Note: the PDK is modified. The flow below ran on ASAP7 with modified .lib files, in which the cells' delays, pin capacitances and power were randomly rescaled. The results are therefore not those of the original ASAP7. The other PDK files (.lef, .gds, wire RC) are unchanged.

File: config.mk
export PLATFORM = asap7
export DESIGN_NAME = mem_port_arbiter
export DESIGN_NICKNAME = d
export VERILOG_FILES = /design/src/rtl/mem_port_arbiter.sv
export SDC_FILE = /design/constraint.sdc
export NUM_CORES = 1
export LEC_CHECK = 0
export BC_NLDM_LIB_FILES = /design/modified/asap7sc7p5t_AO_RVT_FF_nldm_211120.lib /design/modified/asap7sc7p5t_INVBUF_RVT_FF_nldm_220122.lib /design/modified/asap7sc7p5t_OA_RVT_FF_nldm_211120.lib /design/modified/asap7sc7p5t_SIMPLE_RVT_FF_nldm_211120.lib /design/modified/asap7sc7p5t_SEQ_RVT_FF_nldm_220123.lib
export BUFFER_PORTS_ARGS = -buffer_cell BUFx2_ASAP7_75t_R
export CAP_MARGIN = 30
export CELL_PAD_IN_SITES_DETAIL_PLACEMENT = 0
export CELL_PAD_IN_SITES_GLOBAL_PLACEMENT = 2
export CORE_UTILIZATION = 29
export CORNER = BC
export CTS_CLUSTER_DIAMETER = 25
export DETAILED_ROUTE_END_ITERATION = 12
export GPL_TIMING_DRIVEN = 0
export PLACE_DENSITY = 0.86
export SYNTH_ARGS = -nofsm -noshare
export SYNTH_HDL_FRONTEND = slang
export SYNTH_SLANG_ARGS = --single-unit
File: constraint.sdc
# times in ps, capacitances in fF
create_clock -name clk -period 185 [get_ports clk]
set_input_delay 18.5 -clock clk [delete_from_list [all_inputs] [get_ports clk]]
set_output_delay 18.5 -clock clk [all_outputs]
set_load 5 [all_outputs]
File: src/rtl/mem_port_arbiter.sv
// Arbitrates one memory port between IFU and LSU, one transaction at a time (IDLE/ISSUE/WAIT/RESP).
// Define MEM_ARB_RR_EN for round-robin arbitration; otherwise LSU has fixed priority over IFU.
module mem_port_arbiter #(
  parameter int AW = 32,
  parameter int DW = 32
) (
  input  logic          clk,
  input  logic          rst,
  input  logic          ifu_req_valid,
  output logic          ifu_req_ready,
  input  logic [AW-1:0] ifu_addr,
  output logic          ifu_resp_valid,
  output logic [DW-1:0] ifu_rdata,
  input  logic          lsu_req_valid,
  output logic          lsu_req_ready,
  input  logic [AW-1:0] lsu_addr,
  input  logic          lsu_wen,
  input  logic [DW-1:0] lsu_wdata,
  input  logic [3:0]    lsu_wmask,
  output logic          lsu_resp_valid,
  output logic [DW-1:0] lsu_rdata,
  output logic          mem_req_valid,
  input  logic          mem_req_ready,
  output logic [AW-1:0] mem_addr,
  output logic          mem_wen,
  output logic [DW-1:0] mem_wdata,
  output logic [3:0]    mem_wmask,
  input  logic          mem_resp_valid,
  input  logic [DW-1:0] mem_rdata,
  output logic          busy
);

  typedef enum logic [1:0] {
    S_IDLE  = 2'd0,
    S_ISSUE = 2'd1,
    S_WAIT  = 2'd2,
    S_RESP  = 2'd3
  } state_t;

  localparam logic OWNER_IFU = 1'b0;
  localparam logic OWNER_LSU = 1'b1;

  state_t          state_q, state_d;
  logic            owner_q;
  logic [AW-1:0]   addr_q;
  logic            wen_q;
  logic [DW-1:0]   wdata_q;
  logic [3:0]      wmask_q;
  logic [DW-1:0]   ifu_rdata_q;
  logic [DW-1:0]   lsu_rdata_q;
  logic            lsu_first_s;
  logic            grant_lsu_s;
  logic            grant_ifu_s;
  logic            accept_s;

`ifdef MEM_ARB_RR_EN
  logic            last_grant_q;

  // Remember who won the last grant so a contested cycle alternates.
  always_ff @(posedge clk or posedge rst) begin
    if (rst) begin
      last_grant_q <= OWNER_LSU;
    end else if (accept_s) begin
      last_grant_q <= grant_lsu_s ? OWNER_LSU : OWNER_IFU;
    end else begin
      last_grant_q <= last_grant_q;
    end
  end

  assign lsu_first_s = (last_grant_q == OWNER_IFU);
`else
  assign lsu_first_s = 1'b1;
`endif

  // Grant decision; only meaningful in IDLE.
  always_comb begin
    grant_lsu_s = lsu_req_valid && (!ifu_req_valid || lsu_first_s);
    grant_ifu_s = ifu_req_valid && !grant_lsu_s;
    accept_s    = (state_q == S_IDLE) && !rst && (grant_lsu_s || grant_ifu_s);
  end

  // State register.
  always_ff @(posedge clk or posedge rst) begin
    if (rst) begin
      state_q <= S_IDLE;
    end else begin
      state_q <= state_d;
    end
  end

  // Next-state logic; completions outside WAIT are dropped.
  always_comb begin
    state_d = state_q;
    case (state_q)
      S_IDLE:  state_d = accept_s ? S_ISSUE : S_IDLE;
      S_ISSUE: state_d = mem_req_ready ? S_WAIT : S_ISSUE;
      S_WAIT:  state_d = mem_resp_valid ? S_RESP : S_WAIT;
      S_RESP:  state_d = S_IDLE;
      default: state_d = S_IDLE;
    endcase
  end

  // Handshake outputs decoded from state.
  always_comb begin
    ifu_req_ready  = 1'b0;
    lsu_req_ready  = 1'b0;
    mem_req_valid  = 1'b0;
    ifu_resp_valid = 1'b0;
    lsu_resp_valid = 1'b0;
    busy           = (state_q != S_IDLE);
    case (state_q)
      S_IDLE: begin
        ifu_req_ready = accept_s && grant_ifu_s;
        lsu_req_ready = accept_s && grant_lsu_s;
      end
      S_ISSUE: mem_req_valid = 1'b1;
      S_WAIT:  mem_req_valid = 1'b0;
      S_RESP: begin
        ifu_resp_valid = (owner_q == OWNER_IFU);
        lsu_resp_valid = (owner_q == OWNER_LSU);
      end
      default: busy = 1'b1;
    endcase
  end

  // Request payload captured at accept and held until the next accept.
  always_ff @(posedge clk or posedge rst) begin
    if (rst) begin
      owner_q <= OWNER_IFU;
      addr_q  <= {AW{1'b0}};
      wen_q   <= 1'b0;
      wdata_q <= {DW{1'b0}};
      wmask_q <= 4'b0000;
    end else if (accept_s && grant_lsu_s) begin
      owner_q <= OWNER_LSU;
      addr_q  <= lsu_addr;
      wen_q   <= lsu_wen;
      wdata_q <= lsu_wdata;
      wmask_q <= lsu_wen ? lsu_wmask : 4'b0000;
    end else if (accept_s) begin
      owner_q <= OWNER_IFU;
      addr_q  <= ifu_addr;
      wen_q   <= 1'b0;
      wdata_q <= {DW{1'b0}};
      wmask_q <= 4'b0000;
    end else begin
      owner_q <= owner_q;
      addr_q  <= addr_q;
      wen_q   <= wen_q;
      wdata_q <= wdata_q;
      wmask_q <= wmask_q;
    end
  end

  // Per-requester read data; writes return zero, the other requester's value is kept.
  always_ff @(posedge clk or posedge rst) begin
    if (rst) begin
      ifu_rdata_q <= {DW{1'b0}};
      lsu_rdata_q <= {DW{1'b0}};
    end else if ((state_q == S_WAIT) && mem_resp_valid && (owner_q == OWNER_LSU)) begin
      lsu_rdata_q <= wen_q ? {DW{1'b0}} : mem_rdata;
    end else if ((state_q == S_WAIT) && mem_resp_valid) begin
      ifu_rdata_q <= mem_rdata;
    end else begin
      ifu_rdata_q <= ifu_rdata_q;
      lsu_rdata_q <= lsu_rdata_q;
    end
  end

  assign mem_addr  = addr_q;
  assign mem_wen   = wen_q;
  assign mem_wdata = wdata_q;
  assign mem_wmask = wmask_q;
  assign ifu_rdata = ifu_rdata_q;
  assign lsu_rdata = lsu_rdata_q;

endmodule

File: asap7_excerpts/config.mk
# Excerpt of asap7/config.mk
# A value set with ?= is a default, which the design's own settings replace.
export DONT_USE_CELLS          = *x1p*_ASAP7* *xp*_ASAP7*
export DONT_USE_CELLS          += SDF* ICG*
export PLACE_DENSITY ?= 0.60
export MIN_ROUTING_LAYER       ?= M2
export MIN_CLK_ROUTING_LAYER   ?= M4
export MAX_ROUTING_LAYER       ?= M7
File: asap7_excerpts/tech.lef
# Excerpt of asap7/lef/asap7_tech_1x_201209.lef
LAYER M2
  TYPE ROUTING ;
  DIRECTION HORIZONTAL ;
  WIDTH 0.018 ;
  PITCH 0.045 0.036 ;
END M2
LAYER M3
  TYPE ROUTING ;
  DIRECTION VERTICAL ;
  PITCH 0.036 ;
  WIDTH 0.018 ;
END M3
LAYER M4
  TYPE ROUTING ;
  DIRECTION HORIZONTAL ;
  PITCH 0.048 ;
  WIDTH 0.024 ;
END M4
LAYER M5
  TYPE ROUTING ;
  DIRECTION VERTICAL ;
  PITCH 0.048 ;
  WIDTH 0.024 ;
END M5
LAYER M6
  TYPE ROUTING ;
  DIRECTION HORIZONTAL ;
  PITCH 0.064 ;
  WIDTH 0.032 ;
END M6
LAYER M7
  TYPE ROUTING ;
  DIRECTION VERTICAL ;
  PITCH 0.064 ;
  WIDTH 0.032 ;
  TYPE ROUTING ;
  DIRECTION VERTICAL ;
END M7
# Excerpt of asap7/lef/asap7sc7p5t_28_R_1x_220121a.lef
SITE asap7sc7p5t
  CLASS CORE ;
  SIZE 0.054 BY 0.270 ;
END asap7sc7p5t
File: asap7_excerpts/setRC.tcl
# Excerpt of asap7/setRC.tcl
# kohm/um and fF/um, for estimates until the routed wires are extracted.
set_layer_rc -layer M2 -resistance 4.62311E-02 -capacitance 1.84542E-01
set_layer_rc -layer M3 -resistance 3.63251E-02 -capacitance 1.53955E-01
set_layer_rc -layer M4 -resistance 2.03083E-02 -capacitance 1.89434E-01
set_layer_rc -layer M5 -resistance 1.93005E-02 -capacitance 1.71593E-01
set_layer_rc -layer M6 -resistance 1.18619E-02 -capacitance 1.76146E-01
set_layer_rc -layer M7 -resistance 1.25311E-02 -capacitance 1.47030E-01
set_wire_rc -signal -resistance 3.23151E-02 -capacitance 1.73323E-01
set_wire_rc -clock -resistance 5.13971E-02 -capacitance 1.44549E-01
File: asap7_excerpts/modified/cells.lib
/* modified .lib: these are not the original PDK's values */
/* Excerpt of the modified library that the flow read. It holds, for a selection of cell families,
   the type with the most total area after synthesis of the first run. It also covers part of the
   worst setup path after layout of the first run. Delay tables are given for some arcs of that
   path, cut to the rows and columns near its slews and loads. The other tables are samples, cut to
   their first index points. Units and nominal conditions, the same in each file, are given once.
   Everything else is left out. */
/* /design/modified/asap7sc7p5t_AO_RVT_FF_nldm_211120.lib (modified) */
library (asap7sc7p5t_AO_RVT_FF_nldm_211120) {
  delay_model : table_lookup;
  capacitive_load_unit (1,ff);
  leakage_power_unit : "1pW";
  time_unit : "1ps";
  voltage_unit : "1V";
  input_threshold_pct_fall : 50;
  input_threshold_pct_rise : 50;
  nom_voltage : 0.77;
  output_threshold_pct_fall : 50;
  output_threshold_pct_rise : 50;
  slew_lower_threshold_pct_fall : 10;
  slew_lower_threshold_pct_rise : 10;
  slew_upper_threshold_pct_fall : 90;
  slew_upper_threshold_pct_rise : 90;
  lu_table_template (delay_template_7x7_x1) {
    variable_1 : input_net_transition;
    variable_2 : total_output_net_capacitance;
  }
  cell (AO22x1_ASAP7_75t_R) {
    area : 0.13122;
    leakage_power () {
      value : 89.847;
    }
    pin (Y) {
      direction : output;
      function : "(A1 * A2) + (B1 * B2)";
      max_capacitance : 46.08;
      timing () {
        related_pin : "A1";
        timing_sense : positive_unate;
        timing_type : combinational;
        cell_rise (delay_template_7x7_x1) {
          index_1 ("5, 10");
          index_2 ("0.72, 1.44, 2.88");
          values ( \
            "13.1045, 15.2, 18.8159", \
            "13.9164, 16.0092, 19.625" \
          );
        }
      }
    }
    pin (A1) {
      direction : input;
      capacitance : 0.419272;
    }
    pin (A2) {
      direction : input;
      capacitance : 0.455604;
    }
    pin (B1) {
      direction : input;
      capacitance : 0.443881;
    }
    pin (B2) {
      direction : input;
      capacitance : 0.47079;
    }
  }
}
/* /design/modified/asap7sc7p5t_INVBUF_RVT_FF_nldm_220122.lib (modified) */
library (asap7sc7p5t_INVBUF_RVT_FF_nldm_211120) {
  lu_table_template (delay_template_7x7_x1) {
    variable_1 : input_net_transition;
    variable_2 : total_output_net_capacitance;
  }
  power_lut_template (power_template_7x7_x1) {
    variable_1 : input_transition_time;
    variable_2 : total_output_net_capacitance;
  }
  cell (BUFx2_ASAP7_75t_R) {
    area : 0.0729;
    leakage_power () {
      value : 118.291;
    }
    pin (Y) {
      direction : output;
      function : "A";
      max_capacitance : 92.16;
    }
    pin (A) {
      direction : input;
      capacitance : 0.55396;
    }
  }
  cell (BUFx3_ASAP7_75t_R) {
    area : 0.08748;
    pin (Y) {
      direction : output;
      function : "A";
      max_capacitance : 92.16;
      timing () {
        related_pin : "A";
        timing_sense : positive_unate;
        timing_type : combinational;
        cell_rise (delay_template_7x7_x1) {
          index_1 ("10, 20, 40");
          index_2 ("1.44, 2.88, 5.76");
          values ( \
            "13.3904, 15.0732, 18.0177", \
            "16.142, 17.8449, 20.8023", \
            "19.7849, 21.5511, 24.5417" \
          );
        }
      }
    }
    pin (A) {
      direction : input;
      capacitance : 0.665772;
    }
  }
  cell (INVx1_ASAP7_75t_R) {
    area : 0.04374;
    leakage_power () {
      value : 42.7272;
    }
    pin (Y) {
      direction : output;
      function : "!A";
      max_capacitance : 46.08;
      internal_power () {
        related_pin : "A";
        rise_power (power_template_7x7_x1) {
          index_1 ("5, 10, 20");
          index_2 ("0.72, 1.44");
          values ( \
            "0.143625, 0.14792", \
            "0.138286, 0.140871", \
            "0.140151, 0.141161" \
          );
        }
      }
    }
    pin (A) {
      direction : input;
      capacitance : 0.499113;
    }
  }
  cell (INVx3_ASAP7_75t_R) {
    area : 0.0729;
    pin (Y) {
      direction : output;
      function : "!A";
      max_capacitance : 92.16;
      timing () {
        related_pin : "A";
        timing_sense : negative_unate;
        timing_type : combinational;
        cell_rise (delay_template_7x7_x1) {
          index_1 ("5, 10");
          index_2 ("1.44, 2.88");
          values ( \
            "3.59749, 4.69039", \
            "4.58478, 6.01245" \
          );
        }
      }
    }
    pin (A) {
      direction : input;
      capacitance : 1.4304;
    }
  }
}
/* /design/modified/asap7sc7p5t_OA_RVT_FF_nldm_211120.lib (modified) */
library (asap7sc7p5t_OA_RVT_FF_nldm_211120) {
  lu_table_template (delay_template_7x7_x1) {
    variable_1 : input_net_transition;
    variable_2 : total_output_net_capacitance;
  }
  cell (OA211x2_ASAP7_75t_R) {
    area : 0.11664;
    leakage_power () {
      value : 207.654;
    }
    pin (Y) {
      direction : output;
      function : "(A1 * B * C) + (A2 * B * C)";
      max_capacitance : 92.16;
      timing () {
        related_pin : "A1";
        timing_sense : positive_unate;
        timing_type : combinational;
        cell_rise (delay_template_7x7_x1) {
          index_1 ("5, 10");
          index_2 ("1.44, 2.88, 5.76");
          values ( \
            "24.5859, 28.2492, 34.2997", \
            "26.3889, 29.9307, 36.0102" \
          );
        }
      }
    }
    pin (A1) {
      direction : input;
      capacitance : 0.535754;
    }
    pin (A2) {
      direction : input;
      capacitance : 0.564715;
    }
    pin (B) {
      direction : input;
      capacitance : 0.432647;
    }
    pin (C) {
      direction : input;
      capacitance : 0.442788;
    }
  }
}
/* /design/modified/asap7sc7p5t_SIMPLE_RVT_FF_nldm_211120.lib (modified) */
library (asap7sc7p5t_SIMPLE_RVT_FF_nldm_250407) {
  lu_table_template (delay_template_7x7) {
    variable_1 : input_net_transition;
    variable_2 : total_output_net_capacitance;
  }
  power_lut_template (power_template_7x7) {
    variable_1 : input_transition_time;
    variable_2 : total_output_net_capacitance;
  }
  cell (AND5x1_ASAP7_75t_R) {
    area : 0.11664;
    cell_leakage_power : 64.8619;
    leakage_power () {
      value : 64.8619;
    }
    pin (Y) {
      direction : output;
      function : "(A * B * C * D * E)";
      max_capacitance : 368.64;
      timing () {
        related_pin : "A";
        timing_sense : positive_unate;
        timing_type : combinational;
        cell_rise (delay_template_7x7) {
          index_1 ("5, 10");
          index_2 ("5.76, 11.52");
          values ( \
            "32.4989, 45.8826", \
            "33.4664, 46.8406" \
          );
        }
      }
    }
    pin (A) {
      direction : input;
      capacitance : 0.41302;
    }
    pin (B) {
      direction : input;
      capacitance : 0.380358;
    }
    pin (C) {
      direction : input;
      capacitance : 0.379327;
    }
    pin (D) {
      direction : input;
      capacitance : 0.379092;
    }
    pin (E) {
      direction : input;
      capacitance : 0.409096;
    }
  }
  cell (NAND2x1_ASAP7_75t_R) {
    area : 0.08748;
    cell_leakage_power : 96.3901;
    leakage_power () {
      value : 96.3901;
    }
    pin (Y) {
      direction : output;
      function : "(!A) + (!B)";
      max_capacitance : 46.08;
    }
    pin (A) {
      direction : input;
      capacitance : 0.820025;
    }
    pin (B) {
      direction : input;
      capacitance : 0.821218;
    }
  }
  cell (NAND2x2_ASAP7_75t_R) {
    area : 0.1458;
    pin (Y) {
      direction : output;
      function : "(!A) + (!B)";
      max_capacitance : 92.16;
      timing () {
        related_pin : "A";
        timing_sense : negative_unate;
        timing_type : combinational;
        cell_fall (delay_template_7x7) {
          index_1 ("5, 10, 20");
          index_2 ("1.44, 2.88");
          values ( \
            "4.51452, 5.72562", \
            "5.17762, 6.52577", \
            "6.04402, 7.60057" \
          );
        }
      }
    }
    pin (A) {
      direction : input;
      capacitance : 1.59531;
    }
    pin (B) {
      direction : input;
      capacitance : 1.68854;
    }
  }
  cell (OR4x1_ASAP7_75t_R) {
    area : 0.10206;
    cell_leakage_power : 137.946;
    leakage_power () {
      value : 137.946;
    }
    pin (Y) {
      direction : output;
      function : "(A) + (B) + (C) + (D)";
      max_capacitance : 46.08;
      internal_power () {
        related_pin : "D";
        rise_power (power_template_7x7) {
          index_1 ("5, 10");
          index_2 ("0.72, 1.44");
          values ( \
            "0.221724, 0.228944", \
            "0.219804, 0.227142" \
          );
        }
      }
    }
    pin (A) {
      direction : input;
      capacitance : 0.518975;
    }
    pin (B) {
      direction : input;
      capacitance : 0.48478;
    }
    pin (C) {
      direction : input;
      capacitance : 0.483744;
    }
    pin (D) {
      direction : input;
      capacitance : 0.49805;
    }
  }
  cell (OR4x2_ASAP7_75t_R) {
    area : 0.11664;
    pin (Y) {
      direction : output;
      function : "(A) + (B) + (C) + (D)";
      max_capacitance : 92.16;
      timing () {
        related_pin : "A";
        timing_sense : positive_unate;
        timing_type : combinational;
        cell_fall (delay_template_7x7) {
          index_1 ("5, 10");
          index_2 ("1.44, 2.88");
          values ( \
            "20.9339, 23.3956", \
            "21.7099, 24.1679" \
          );
        }
      }
    }
    pin (A) {
      direction : input;
      capacitance : 0.518993;
    }
    pin (B) {
      direction : input;
      capacitance : 0.485036;
    }
    pin (C) {
      direction : input;
      capacitance : 0.48323;
    }
    pin (D) {
      direction : input;
      capacitance : 0.497475;
    }
  }
  cell (TIEHIx1_ASAP7_75t_R) {
    area : 0.04374;
    cell_leakage_power : 1.02917;
    leakage_power () {
      value : 1.02917;
    }
    pin (H) {
      direction : output;
      function : "1";
    }
  }
}
/* /design/modified/asap7sc7p5t_SEQ_RVT_FF_nldm_220123.lib (modified) */
library (asap7sc7p5t_SEQ_RVT_FF_nldm_220123) {
  lu_table_template (delay_template_7x7) {
    variable_1 : input_net_transition;
    variable_2 : total_output_net_capacitance;
  }
  power_lut_template (passive_power_template_7x1) {
    variable_1 : input_transition_time;
  }
  cell (DFFASRHQNx1_ASAP7_75t_R) {
    area : 0.37908;
    leakage_power () {
      value : 207.831;
    }
    pin (QN) {
      direction : output;
      function : "IQN";
      max_capacitance : 46.08;
      timing () {
        related_pin : "CLK";
        timing_sense : non_unate;
        timing_type : rising_edge;
        cell_rise (delay_template_7x7) {
          index_1 ("5, 10, 20");
          index_2 ("0.72, 1.44, 2.88");
          values ( \
            "38.0522, 41.6901, 47.6946", \
            "39.6128, 43.261, 49.2684", \
            "42.4018, 46.0505, 52.0573" \
          );
        }
      }
    }
    pin (CLK) {
      direction : input;
      capacitance : 0.513215;
      internal_power () {
        when : "(!D * !RESETN * !SETN * !QN)";
        rise_power (passive_power_template_7x1) {
          index_1 ("5, 10");
          values ( \
            "0.39471, 0.388999" \
          );
        }
      }
    }
    pin (D) {
      direction : input;
      capacitance : 0.635898;
    }
    pin (RESETN) {
      direction : input;
      capacitance : 0.818967;
    }
    pin (SETN) {
      direction : input;
      capacitance : 1.18775;
    }
    ff (IQN,IQNN) {
      clear : "!SETN";
      clocked_on : "CLK";
      next_state : "!D";
      preset : "!RESETN";
    }
  }
}
# results with the modified .lib
Word level (Yosys, flattened, before mapping)
Cells that the tools add are included.
- output and inout bits: 139
- register bits: 136
- logic and storage cells: 47
- bits of input ports: 139
- bitwise operators: 2
- reduce and logical (&&, ||, !) cells: 14
- eq/ne operators: 3
- muxes and demuxes: 20
- operator list (operator ; number):
    32-bit two-way mux ; 5
    4-bit two-way mux ; 3
    1-bit two-way mux ; 10
    2-bit one-hot mux with 4 select lines ; 1
    1-bit logical AND ; 7
    2-bit == test, second input constant ; 2
    2-bit nonzero test ; 2
    2-bit by 1-bit == test with 1-bit output, second input constant ; 1
    1-bit zero test ; 2
    2-bit zero test ; 1
    2-bit two-way mux ; 1
    1-bit NOT ; 2
    2-bit AND reduction ; 1
    1-bit logical OR ; 1

Logic depth before layout (Yosys ltp)
Gate-level depths: netlist of the first run.
- word-level depth: 6
- mapped depth: 5

Worst setup path after synthesis of the first run
No wires, ideal clock.
- path type: input port to flip-flop
- start: input rst
- end: register addr_q[9], in the netlist mem_addr[9]
- stages on the path: 4
- data required time: 169.6 ps
- setup slack: -19.2 ps
- arrival time: 188.8 ps
- library setup time: 15.4 ps
- cell sequence: INVx2 BUFx3 AO21x1 OA211x2
- cells in the longest elaborated chain, start to end: 5
- elaborated cells between the ends (all ways): 6
- those cells by class: 1 x mux; 5 x reduce/logical
- ends and longest elaborated chain (item ; RTL line ; text):
    start: declaration ; 8 ; input logic rst,
    1-bit zero test (no line) (*) ; -- ;
    1-bit logical AND (*) (2 in series) ; 79 ; accept_s = (state_q == S_IDLE) && !rst && (grant_lsu_s || grant_ifu_s);
    1-bit logical AND ; 134 ; end else if (accept_s && grant_lsu_s) begin
    32-bit two-way mux or 2-bit nonzero test (tied branches) ; -- ;
    end signal: assignment ; 130 ; addr_q <= {AW{1'b0}};
    end signal: assignment ; 136 ; addr_q <= lsu_addr;
    end signal: assignment ; 142 ; addr_q <= ifu_addr;
    end: declaration ; 45 ; logic [AW-1:0] addr_q;
Every way passes the cells marked *; elsewhere a longest branch is shown, timed or not.
A chain may end at the register's enable or synchronous reset.

Worst setup path in the final report of the first run
- start: register state_q[0]
- end: output ifu_req_ready
- cells in the longest elaborated chain, start to end: 5
- ends and longest elaborated chain (item ; RTL line ; text):
    start: declaration ; 43 ; state_t state_q, state_d;
    start signal: assignment ; 87 ; state_q <= state_d;
    2-bit zero test (*) ; 79, 111 ;
    1-bit logical AND (2 in series) ; 79 ;
    1-bit logical AND ; 113 ; ifu_req_ready = accept_s && grant_ifu_s;
    1-bit two-way mux (*) ; 111 ; case (state_q)
    end: declaration ; 10 ; output logic ifu_req_ready,
Marked as above.

Use of the excerpt's cells after synthesis of the first run
- cells by type (cell type ; number ; total area (µm²)):
    DFFASRHQNx1 ; 136 ; 51.555
    INVx1 ; 153 ; 6.692
    OR4x1 ; 65 ; 6.634
    AO22x1 ; 33 ; 4.330
    OA211x2 ; 33 ; 3.849
    AND5x1 ; 32 ; 3.732
    BUFx2 ; 50 ; 3.645
    BUFx3 ; 4 ; 0.350
    NAND2x1 ; 3 ; 0.262
    TIEHIx1 ; 1 ; 0.044
    other types (12) ; 171 ; 16.242
    all cells ; 681 ; 97.336

Slew, load and delay along the final worst setup path of the first run
Loads are pin plus wire capacitance. Wire resistance can move a delay away from a plain table lookup.
- path type: flip-flop to output port
- clock arrival at the launching flip-flop: 62.1 ps
- arcs (cell type ; pins ; transitions ; input wire delay (ps) ; input slew (ps) ; load capacitance (fF) ; arc delay (ps) ; output arrival (ps)):
    DFFASRHQNx1 ; CLK->QN ; rise->rise ; 0.0 ; 13.0 ; 2.83 ; 49.7 ; 111.8
    BUFx3 ; A->Y ; rise->rise ; 0.3 ; 28.2 ; 2.36 ; 18.6 ; 130.7
    NAND2x2 ; A->Y ; rise->fall ; 0.3 ; 9.0 ; 2.19 ; 5.7 ; 136.6
    OR4x2 ; A->Y ; fall->fall ; 0.3 ; 7.0 ; 2.57 ; 23.0 ; 159.9
    BUFx6f ; A->Y ; fall->fall ; 0.5 ; 11.6 ; 3.14 ; 14.1 ; 174.5
    INVx3 ; A->Y ; fall->rise ; 0.7 ; 6.8 ; 1.39 ; 3.9 ; 179.1
    BUFx6f ; A->Y ; rise->rise ; 0.1 ; 4.3 ; 5.21 ; 12.4 ; 191.6
- arrival time: 192.0 ps
- data required time: 166.5 ps
- setup slack: -25.5 ps

# results with the modified .lib
==> run metrics, run 1 <==
status complete, but fails checks; Highest Signal Layer M5; internal power approximately 4.5 mW; largest net degree at the start of global routing 66; floorplan row count 67; Tot GR Track Use 0.0929; synthesized area 97.3 um^2; CORE AREA roughly 330 um^2; initial DRC count 118; Antenna diodes 0; DRT Pass-1 Iters 4; biggest area consumer among synthesized cells DFFASRHQNx1; CP max FO 3; post-synth top area share 0.530; Max-slew headroom 0.704; critical path type register to output pin; number of port buffers around 280; Cell Pwr Density approximately 45000 mW/mm^2; DRC 0; Switching Share 0.401; CTS HTree Levels 4; M2 wire length about 1.2 mm; WP data required around 170 ps; synth top area cells DFFASRHQNx1, INVx1, OR4x1; post-route antenna net violation count 0; final hold violations 0; combinational share of power 0.525; die area ~410 um^2; Max-Cap Viols 0; GR Overflow Total 0; first-pass GRT wire length ~4.8 mm; synth unique cells 22; Reg2Reg Setup Slack -11 ps; Leak Pwr 115 nW; via count 9976; worst skew pair latency 63 ps; hold crit path type input port to register; CTS sink count roughly 140; Slew @ Worst Pin ~95 ps; die span in y between 20 and 25 um; HPWL after DPL 2.15 mm; Seq/Total Area, Yosys 0.530; max-slew violation count 0; leading cell type in the layout, fill and taps excluded BUFx2; CP Data Arrival Time 192 ps; CTS tree done; WL/cell between 2 and 2.5 um; clock power share 0.150; failing checks setup timing; Mapped Avg Cell Area between 0.1 and 0.15 um^2; M3 Routed Length 1.60 mm; Die X-Extent just over 20 um; VDD IR max 10.4 mV; routed wl M4 406 um; fin nets 1618; final number of setup-violating endpoints 76; Seq pwr share 0.325; Yosys reg bits about 140; crit start category register; Setup WS pre-CTS -13.2 ps; number of global-route vias before repair ~9000; CTS clock-pin slew for the worst setup and hold paths 16 ps; RSZ-0062 raised after global routing yes; Final Skew ~4 ps; Finished Core Util 0.505; initial cell density of the core 0.295; most frequent cells in the layout BUFx2, INVx1, DFFASRHQNx1, TIEHIx1, OR4x1; final critical-path required period about 210 ps; maximum buffer depth of the clock tree 2; Clock Tree Root BUFx4; routability cong. about 0.55; NetSw ~3 mW; num ports between 200 and 300; setup ws final -25.5 ps; YS warnings 1; crit end category output pin; Syn Inst Count around 700; CTS buffer count 17; DR vias/cell ~6.1; Area Overhead vs Synth 71.3%; final worst path period share 1.14; fraction of layout cells with a size suffix above 1 0.602; Total Routed Length between 3 and 4 mm; FMAX about 4800 MHz
[metal layers]
metal	track usage	vias up
M7	0	-
M6	0	0
M5	0.0278	0
M4	0.0458	156
M3	0.186	720
M2	0.197	5342
M1	-	3758
[power by group through the flow]
stage | Clock (mW) | Combinational, mW | Sequential [mW]
4_1_cts | 1.13 | 3.66 | 2.43
3_3_place_gp | 0 | 3.31 | 2.47
6_report | 1.12 | 3.92 | 2.43
2_1_floorplan | 0 | 2.48 | 2.44
5_1_grt | 1.17 | 4.07 | 2.45
3_5_place_dp | 0 | 3.32 | 2.47
[metrics by stage]
| step | instances | power (mW) | hold slack, ps | cell area, um^2 | TNS [ps] |
|---|---|---|---|---|---|
| detailed placement | 1229 | 5.79 | 29.8 | 128 | -569 |
| CTS | 1542 | 7.22 | -14.7 | 159 | -801 |
| floorplan | 816 | 4.91 | 18.2 | 103 | 0 |
| global placement | 1227 | 5.78 | 29.7 | 127 | -858 |
| finish | 1626 | 7.47 | 3.01 | 167 | -661 |
| global route | 1626 | 7.69 | -0.575 | 167 | -1164 |
[final cells by class]
cell class	instances	area, um^2
plain buffers	59	6.39
clock buffers	17	3.37
clock inverters	15	4.55
fillers	1755	163
inverters	174	7.99
multi-input cells	310	33.7
flip-flops and latches	136	51.6
well taps	134	3.91
tie cells	136	5.95
repair buffers	645	49.4
[path summary, 6_finish.rpt]
| check | start | endpoint | cells after the start |
|---|---|---|---|
| worst max-delay path | state_q[0] | ifu_req_ready | 6 |
| worst min-delay path | ifu_addr[11] | mem_addr[11] | 4 |
| worst max register to register | state_q[0] | mem_wdata[18] | 6 |
| worst min register to register | ifu_rdata[31] | ifu_rdata[31] | 1 |
| max in group asynchronous | rst | ifu_rdata[9] | 5 |
| min in group asynchronous | rst | mem_addr[0] | 4 |
[cells by family (layout without fill, tap and decap cells)]
logic type / after synthesis / in the layout / share of synthesized area
other: 1 / 136 / 0.000449
buffers and inverters: 234 / 910 / 0.131
DFF: 136 / 136 / 0.530
AOI/OAI and AO/OA: 169 / 169 / 0.193
and+or+nand+nor: 141 / 141 / 0.146
[sequential cells by signal, indices dropped and copies added, names as in the netlist]
signal and flops:
ifu_rdata 32, lsu_rdata 32, mem_addr 32, mem_wdata 32, mem_wen 1, mem_wmask 4, owner_q 1, state_q 2
[worst max-delay path, stage by stage (launching register included)]
cell and delay (ps):
DFFASRHQNx1 50, BUFx3 19, NAND2x2 6, OR4x2 23
BUFx6f 14, INVx3 4, BUFx6f 12
[repair_timing]
item                                   CTS  global route
cloned                                   3             7
resized for setup                       82            69
setup buffers                           21             8
hold buffers                           258            70
pin swaps                                6            43
endpoints found under the hold margin  160            49
setup endpoints to repair               67           135
[synth_stat cells]
master and number:
OR3x1 3, OA21x2 32, AND3x1 1, BUFx3 4
AO22x1 33, NAND2x1 3, BUFx5 2, BUFx6f 4
OR4x1 65, DFFASRHQNx1 136, AND2x2 35, AO221x1 1
AOI21x1 32, AND5x1 32, AND4x1 2, TIEHIx1 1
OA211x2 33, AO21x1 34, BUFx2 50, INVx1 153
INVx2 21, AO32x1 4
Note: power is estimated with default switching activity, not from simulation.
==> run 2: changes to the inputs <==
==> constraint.sdc (replaced) <==
# times in ps, capacitances in fF
create_clock -name clk -period 185 [get_ports clk]
set_input_delay 37 -clock clk [delete_from_list [all_inputs] [get_ports clk]]
set_output_delay 37 -clock clk [all_outputs]
set_load 5 [all_outputs]
# results with the modified .lib
==> run 2 against run 1 <==
Compared with the run above: worst setup slack worse by 17 ps; the flow still finishes with violations (setup timing); largest power group unchanged; wire length down 9.8%; largest cell class is now flip-flops and latches; critical path type unchanged; power down 0.62%; count of clock-buffer cells in the layout up 2.
==> run metrics, run 2 (synthesis results as in run 1) <==
Max-Cap Viols 0 (unchanged); CP Data Arrival Time 190 ps (-2 ps); fin nets 1397 (-14%); post-route antenna net violation count 0 (unchanged); die area 413 um^2 (unchanged); hold path depth 4 (unchanged); Slew @ Worst Pin 174 ps (+79.3 ps); RSZ-0062 raised after global routing yes; final worst path period share 1.23 (+0.0917); Reg-to-Reg Start state_q[0]; end of the worst register-to-register path mem_wdata[2]; crit start category register; setup ws final -42.5 ps (-17.0 ps); final number of setup-violating endpoints 67 (-12%); depth of the most critical reg-to-reg path 6 (unchanged); largest net degree at the start of global routing 74 (+12%); Slowest Stage Delay on Critical Path 49 ps (about the same); CP most frequent cell BUFx6f; CTS clock-pin slew for the worst setup and hold paths 12 ps (-4 ps); crit end category output pin; Leak Pwr 102 nW (-12%); FMAX 4400 MHz (-7.5%); failing checks setup timing; CP max FO 3 (unchanged); CTS sink count 136 (unchanged); Finished Core Util 0.455 (-0.0505); Area Overhead vs Synth 54.2%; CORE AREA 330 um^2 (unchanged); GR Overflow Total 0 (unchanged); Tot GR Track Use 0.0878 (-0.00512); final critical-path required period 227 ps (+17.0 ps); CTS buffer count 17 (unchanged); VDD IR max 8.76 mV (-16%); DRC 0 (unchanged); total power 7.42 mW (-0.62%); most frequent cells in the layout BUFx2, INVx1, DFFASRHQNx1, TIEHIx1, OR4x1; WHS Endpoint state_q[0]; number of port buffers 277 (unchanged); CTS tree done; WP data required 148 ps (-19 ps); first-pass GRT wire length 4.54 mm (-6.1%); hold crit path type input port to register; HPWL after DPL 2.14 mm (-0.43%); Cell Pwr Density 49400 mW/mm^2 (+10%); WL/cell 2.14 um (+4.3%); Final Skew 3.08 ps (-0.856 ps); worst skew pair latency 62 ps (about the same); status complete, but fails checks; fraction of layout cells with a size suffix above 1 0.532 (-0.0700); critical path type register to output pin; critical-path cell list BUFx3, NAND2x2, OR4x2, BUFx6f, INVx3, BUFx6f; via count 8814 (-12%); Die X-Extent 20.3 um (unchanged); floorplan row count 67 (unchanged); DRT Pass-1 Iters 4 (unchanged); CTS HTree Levels 4 (unchanged); num ports 278 (unchanged); max-slew violation count 0 (unchanged); hold path start mem_req_ready; number of global-route vias before repair 8597 (-7.1%); critical path's slowest cell DFFASRHQNx1; final hold violations 0 (unchanged); Total Routed Length 3.01 mm (-9.8%); DR vias/cell 6.27 (+2.2%); Reg2Reg Setup Slack -14 ps (-3 ps); delay-heaviest family, CP flip-flops; CP bufs+invs 4 (unchanged); die span in y 20.3 um (unchanged); Clock Tree Root BUFx4; routability cong. 0.559 (+1.1%); initial DRC count 129 (+9.3%); initial cell density of the core 0.295 (unchanged); Antenna diodes 0 (unchanged); maximum buffer depth of the clock tree 2 (unchanged); leading cell type in the layout, fill and taps excluded BUFx2; Max-slew headroom 0.456 (-0.248)
run 2: layer usage:
layer  wire (um)  part of all wire  global-route usage
M2          1140              0.38               0.189
M3          1360              0.45               0.168
M4           346              0.11              0.0442
M5           162             0.054              0.0318
M6             0                 0                   0
M7             0                 0                   0
run 2: how the worst max path moves through the flow:
stage                          start             to  depth (start not counted)
after floorplan                  rst    mem_addr[9]                          4
after global placement           rst    mem_addr[5]                          5
after CTS                 state_q[0]  ifu_req_ready                          6
after global routing      state_q[0]  ifu_req_ready                          6
final                     state_q[0]  ifu_req_ready                          6
after detailed placement         rst     state_q[0]                          6
run 2: layout make-up:
class                           instances  area, um^2
Fill cell                            1861         180
Sequential cell                       136        51.6
Multi-Input combinational cell        311        33.8
Timing Repair Buffer                  423        32.9
Inverter                              174        8.08
Buffer                                 59        6.56
Tie cell                              136        5.95
Clock buffer                           19        4.24
Tap cell                              134        3.91
Clock inverter                         13        3.12
run 2: per-stage QoR:
step                setup WS (ps)  hold WS, ps  setup TNS, ps  std cells  instance area (um^2)
detailed placement          -34.1         38.4           -537       1228                   128
global route                -50.1        0.846          -1083       1405                   150
finish                      -42.5         3.12           -743       1405                   150
floorplan                   0.616         36.7              0        816                   103
global placement            -46.5         37.6           -828       1227                   127
CTS                         -45.9        0.225           -459       1395                   148
run 2: timing repair:
item	in CTS	in global routing
cloned	5	6
gates resized for setup	97	45
endpoints found under the setup margin	67	72
pin swaps	20	28
setup buffers	21	4
hold endpoints to repair	71	1
hold buffers	109	1
run 2: power breakdown:
group	leakage (nW)	switching, mW	internal (mW)	total (mW)
Clock	7.31	0.540	0.611	1.15
Sequential	17.6	0.206	2.22	2.43
Combinational	76.7	2.15	1.69	3.84
run 2: worst register-to-register path, stage delays in order, from the launching register on:
cell and delay (ps):
DFFASRHQNx1 50, BUFx3 20, OA211x2 38, BUFx6f 20, NAND2x2 18, BUFx6f 25, AO22x2 15
==> run 3: changes to the inputs <==
Settings changed: CELL_PAD_IN_SITES_DETAIL_PLACEMENT 0 to 1.
# results with the modified .lib
==> run 3 against run 2 <==
Compared with the run above: the flow still finishes with violations (setup timing); cell count fell by 0.28%; power shrank 0.31%; first-iteration DRC count rose by 0.78%; final area shrank 0.49%; fmax up 1.3%; clock power about the same; critical path depth did not move; hold slack got worse by 0.15 ps; sequential cell count did not move.
==> run metrics, run 3 (synthesis results as in run 1) <==
status complete, but fails checks; failing checks setup timing; DRC 0 (unchanged); fraction of layout cells with a size suffix above 1 0.531 (-0.000689); most frequent cells in the layout BUFx2, INVx1, DFFASRHQNx1, TIEHIx1, OR4x1; Area Overhead vs Synth 53.5%; Setup WS pre-CTS -33.4 ps (+0.690 ps); number of global-route vias before repair 8809 (+2.5%); RSZ-0062 raised after global routing yes; Slowest Stage Delay on Critical Path 46 ps (-3 ps); Finished Core Util 0.452 (-0.00221); critical path's slowest cell DFFASRHQNx1; DR vias/cell 6.35 (+1.2%); fin nets 1394 (-0.21%); critical-path cell list BUFx3, NAND2x2, OR4x2, BUFx6f, INVx3, BUFx6f; CP max FO 3 (unchanged); hold path depth 4 (unchanged); Leak Pwr 102 nW (+0.25%); floorplan row count 67 (unchanged); total power 7.40 mW (-0.31%); Slew @ Worst Pin 114 ps (-60.1 ps); GR Overflow Total 0 (unchanged); Switching Share 0.389 (-0.000612); setup ws final -39.5 ps (+3.01 ps); die span in y 20.3 um (unchanged); instance area at placement 128 um^2 (unchanged); CTS sink count 136 (unchanged); VDD IR max 9.48 mV (+8.3%); post-route antenna net violation count 0 (unchanged); combinational share of power 0.514 (-0.004); routability cong. 0.559 (unchanged); CTS clock-pin slew for the worst setup and hold paths 12 ps (about the same); worst skew pair latency 62 ps (about the same); CORE AREA 330 um^2 (unchanged); internal power 4.52 mW (-0.21%); crit end category output pin; FMAX 4450 MHz (+1.3%); largest net degree at the start of global routing 74 (unchanged); Seq pwr share 0.329 (+0.002); Clock Tree Root BUFx4; final hold violations 0 (unchanged); hold crit path type input port to register; initial DRC count 130 (+0.78%); Max-Cap Viols 0 (unchanged); die area 413 um^2 (unchanged); CP most frequent cell BUFx6f; final number of setup-violating endpoints 71 (+6.0%); DRT Pass-1 Iters 3 (-1); CTS tree done; Cell Pwr Density 49500 mW/mm^2 (+0.17%); crit start category register; NetSw 2.88 mW (-0.47%); leading cell type in the layout, fill and taps excluded BUFx2; Total Routed Length 3.24 mm (+7.5%); first-pass GRT wire length 4.80 mm (+5.7%); CP Data Arrival Time 187 ps (-3 ps); design area 149 um^2 (-0.49%); CTS HTree Levels 4 (unchanged); CP bufs+invs 4 (unchanged); number of port buffers 277 (unchanged); number of cells on the critical path 6 (unchanged); via count 8892 (+0.88%); Max-slew headroom 0.644 (+0.188); max-slew violation count 0 (unchanged); critical path type register to output pin; HPWL after DPL 2.20 mm (+2.6%); initial cell density of the core 0.295 (unchanged); CTS buffer count 17 (unchanged); delay-heaviest family, CP buffers and inverters; num ports 278 (unchanged); Antenna diodes 0 (unchanged); Tot GR Track Use 0.0936 (+0.00579); WP data required 148 ps (about the same); Die X-Extent 20.3 um (unchanged); final critical-path required period 224 ps (-3.01 ps); Final Skew 3.41 ps (+0.333 ps); maximum buffer depth of the clock tree 2 (unchanged); depth of the most critical reg-to-reg path 6 (unchanged); final worst path period share 1.21 (-0.0163); clock power share 0.157 (+0.002); WL/cell 2.31 um (+7.8%)
-- run 3: cell types whose count changed in the layout (fill, tap and decap cells not counted), sizes merged --
cell	delta
BUF	-2
CKINVDC	-2
-- run 3: tightest hold or removal path, cell delays in order --
cell    delay (ps)
BUFx2           11
INVx1            5
OR3x1           14
AO21x1          11
-- run 3: per-stage QoR --
step / TNS (ps) / hold WS (ps) / cells
after floorplan: 0 / 36.7 / 816
after global routing: -1495 / 0.453 / 1401
after CTS: -742 / 1.48 / 1394
after global placement: -828 / 37.6 / 1227
after detailed placement: -560 / 38.0 / 1228
final: -985 / 2.98 / 1401
-- run 3: repair_timing --
action / CTS / global route
pin swaps: 37 / 10
gates cloned: 5 / 6
hold buffers: 109 / 0
setup buffers: 22 / 3
endpoints found under the setup margin: 67 / 134
resized for setup: 111 / 34
hold endpoints to repair: 71 / 0
-- run 3: path summary, 6_finish.rpt --
path / from / endpoint / slack [ps]
setup reg to reg: state_q[0] / mem_wdata[7] / -16
hold / removal: ifu_req_valid / owner_q / 3
setup / recovery: state_q[1] / ifu_req_ready / -39
min in group asynchronous: rst / mem_addr[0] / 33
max in group asynchronous: rst / ifu_rdata[10] / 64
hold reg to reg: ifu_rdata[19] / ifu_rdata[19] / 38
-- run 3: metal layers --
metal / up-vias / wire (um) / global-route usage
M7: - / 0 / 0
M5: 0 / 168 / 0.0314
M4: 164 / 381 / 0.0496
M3: 572 / 1520 / 0.185
M1: 3310 / - / -
M6: 0 / 0 / 0
M2: 4846 / 1170 / 0.194
-- run 3: final cells by class --
type | count | area, um^2
fillers | 2254 | 181
flip-flops and latches | 136 | 51.6
multi-input cells | 311 | 33.9
repair buffers | 422 | 32.6
inverters | 174 | 8.08
plain buffers | 57 | 6.27
tie cells | 136 | 5.95
clock buffers | 20 | 4.68
well taps | 134 | 3.91
clock inverters | 11 | 2.35
-- run 3: power by group through the flow --
stage          clock, mW  sequential (mW)  combinational [mW]
4_1_cts             1.18             2.43                3.70
2_1_floorplan          0             2.44                2.48
3_3_place_gp           0             2.47                3.31
5_1_grt             1.22             2.46                3.95
6_report            1.16             2.43                3.80
3_5_place_dp           0             2.47                3.32
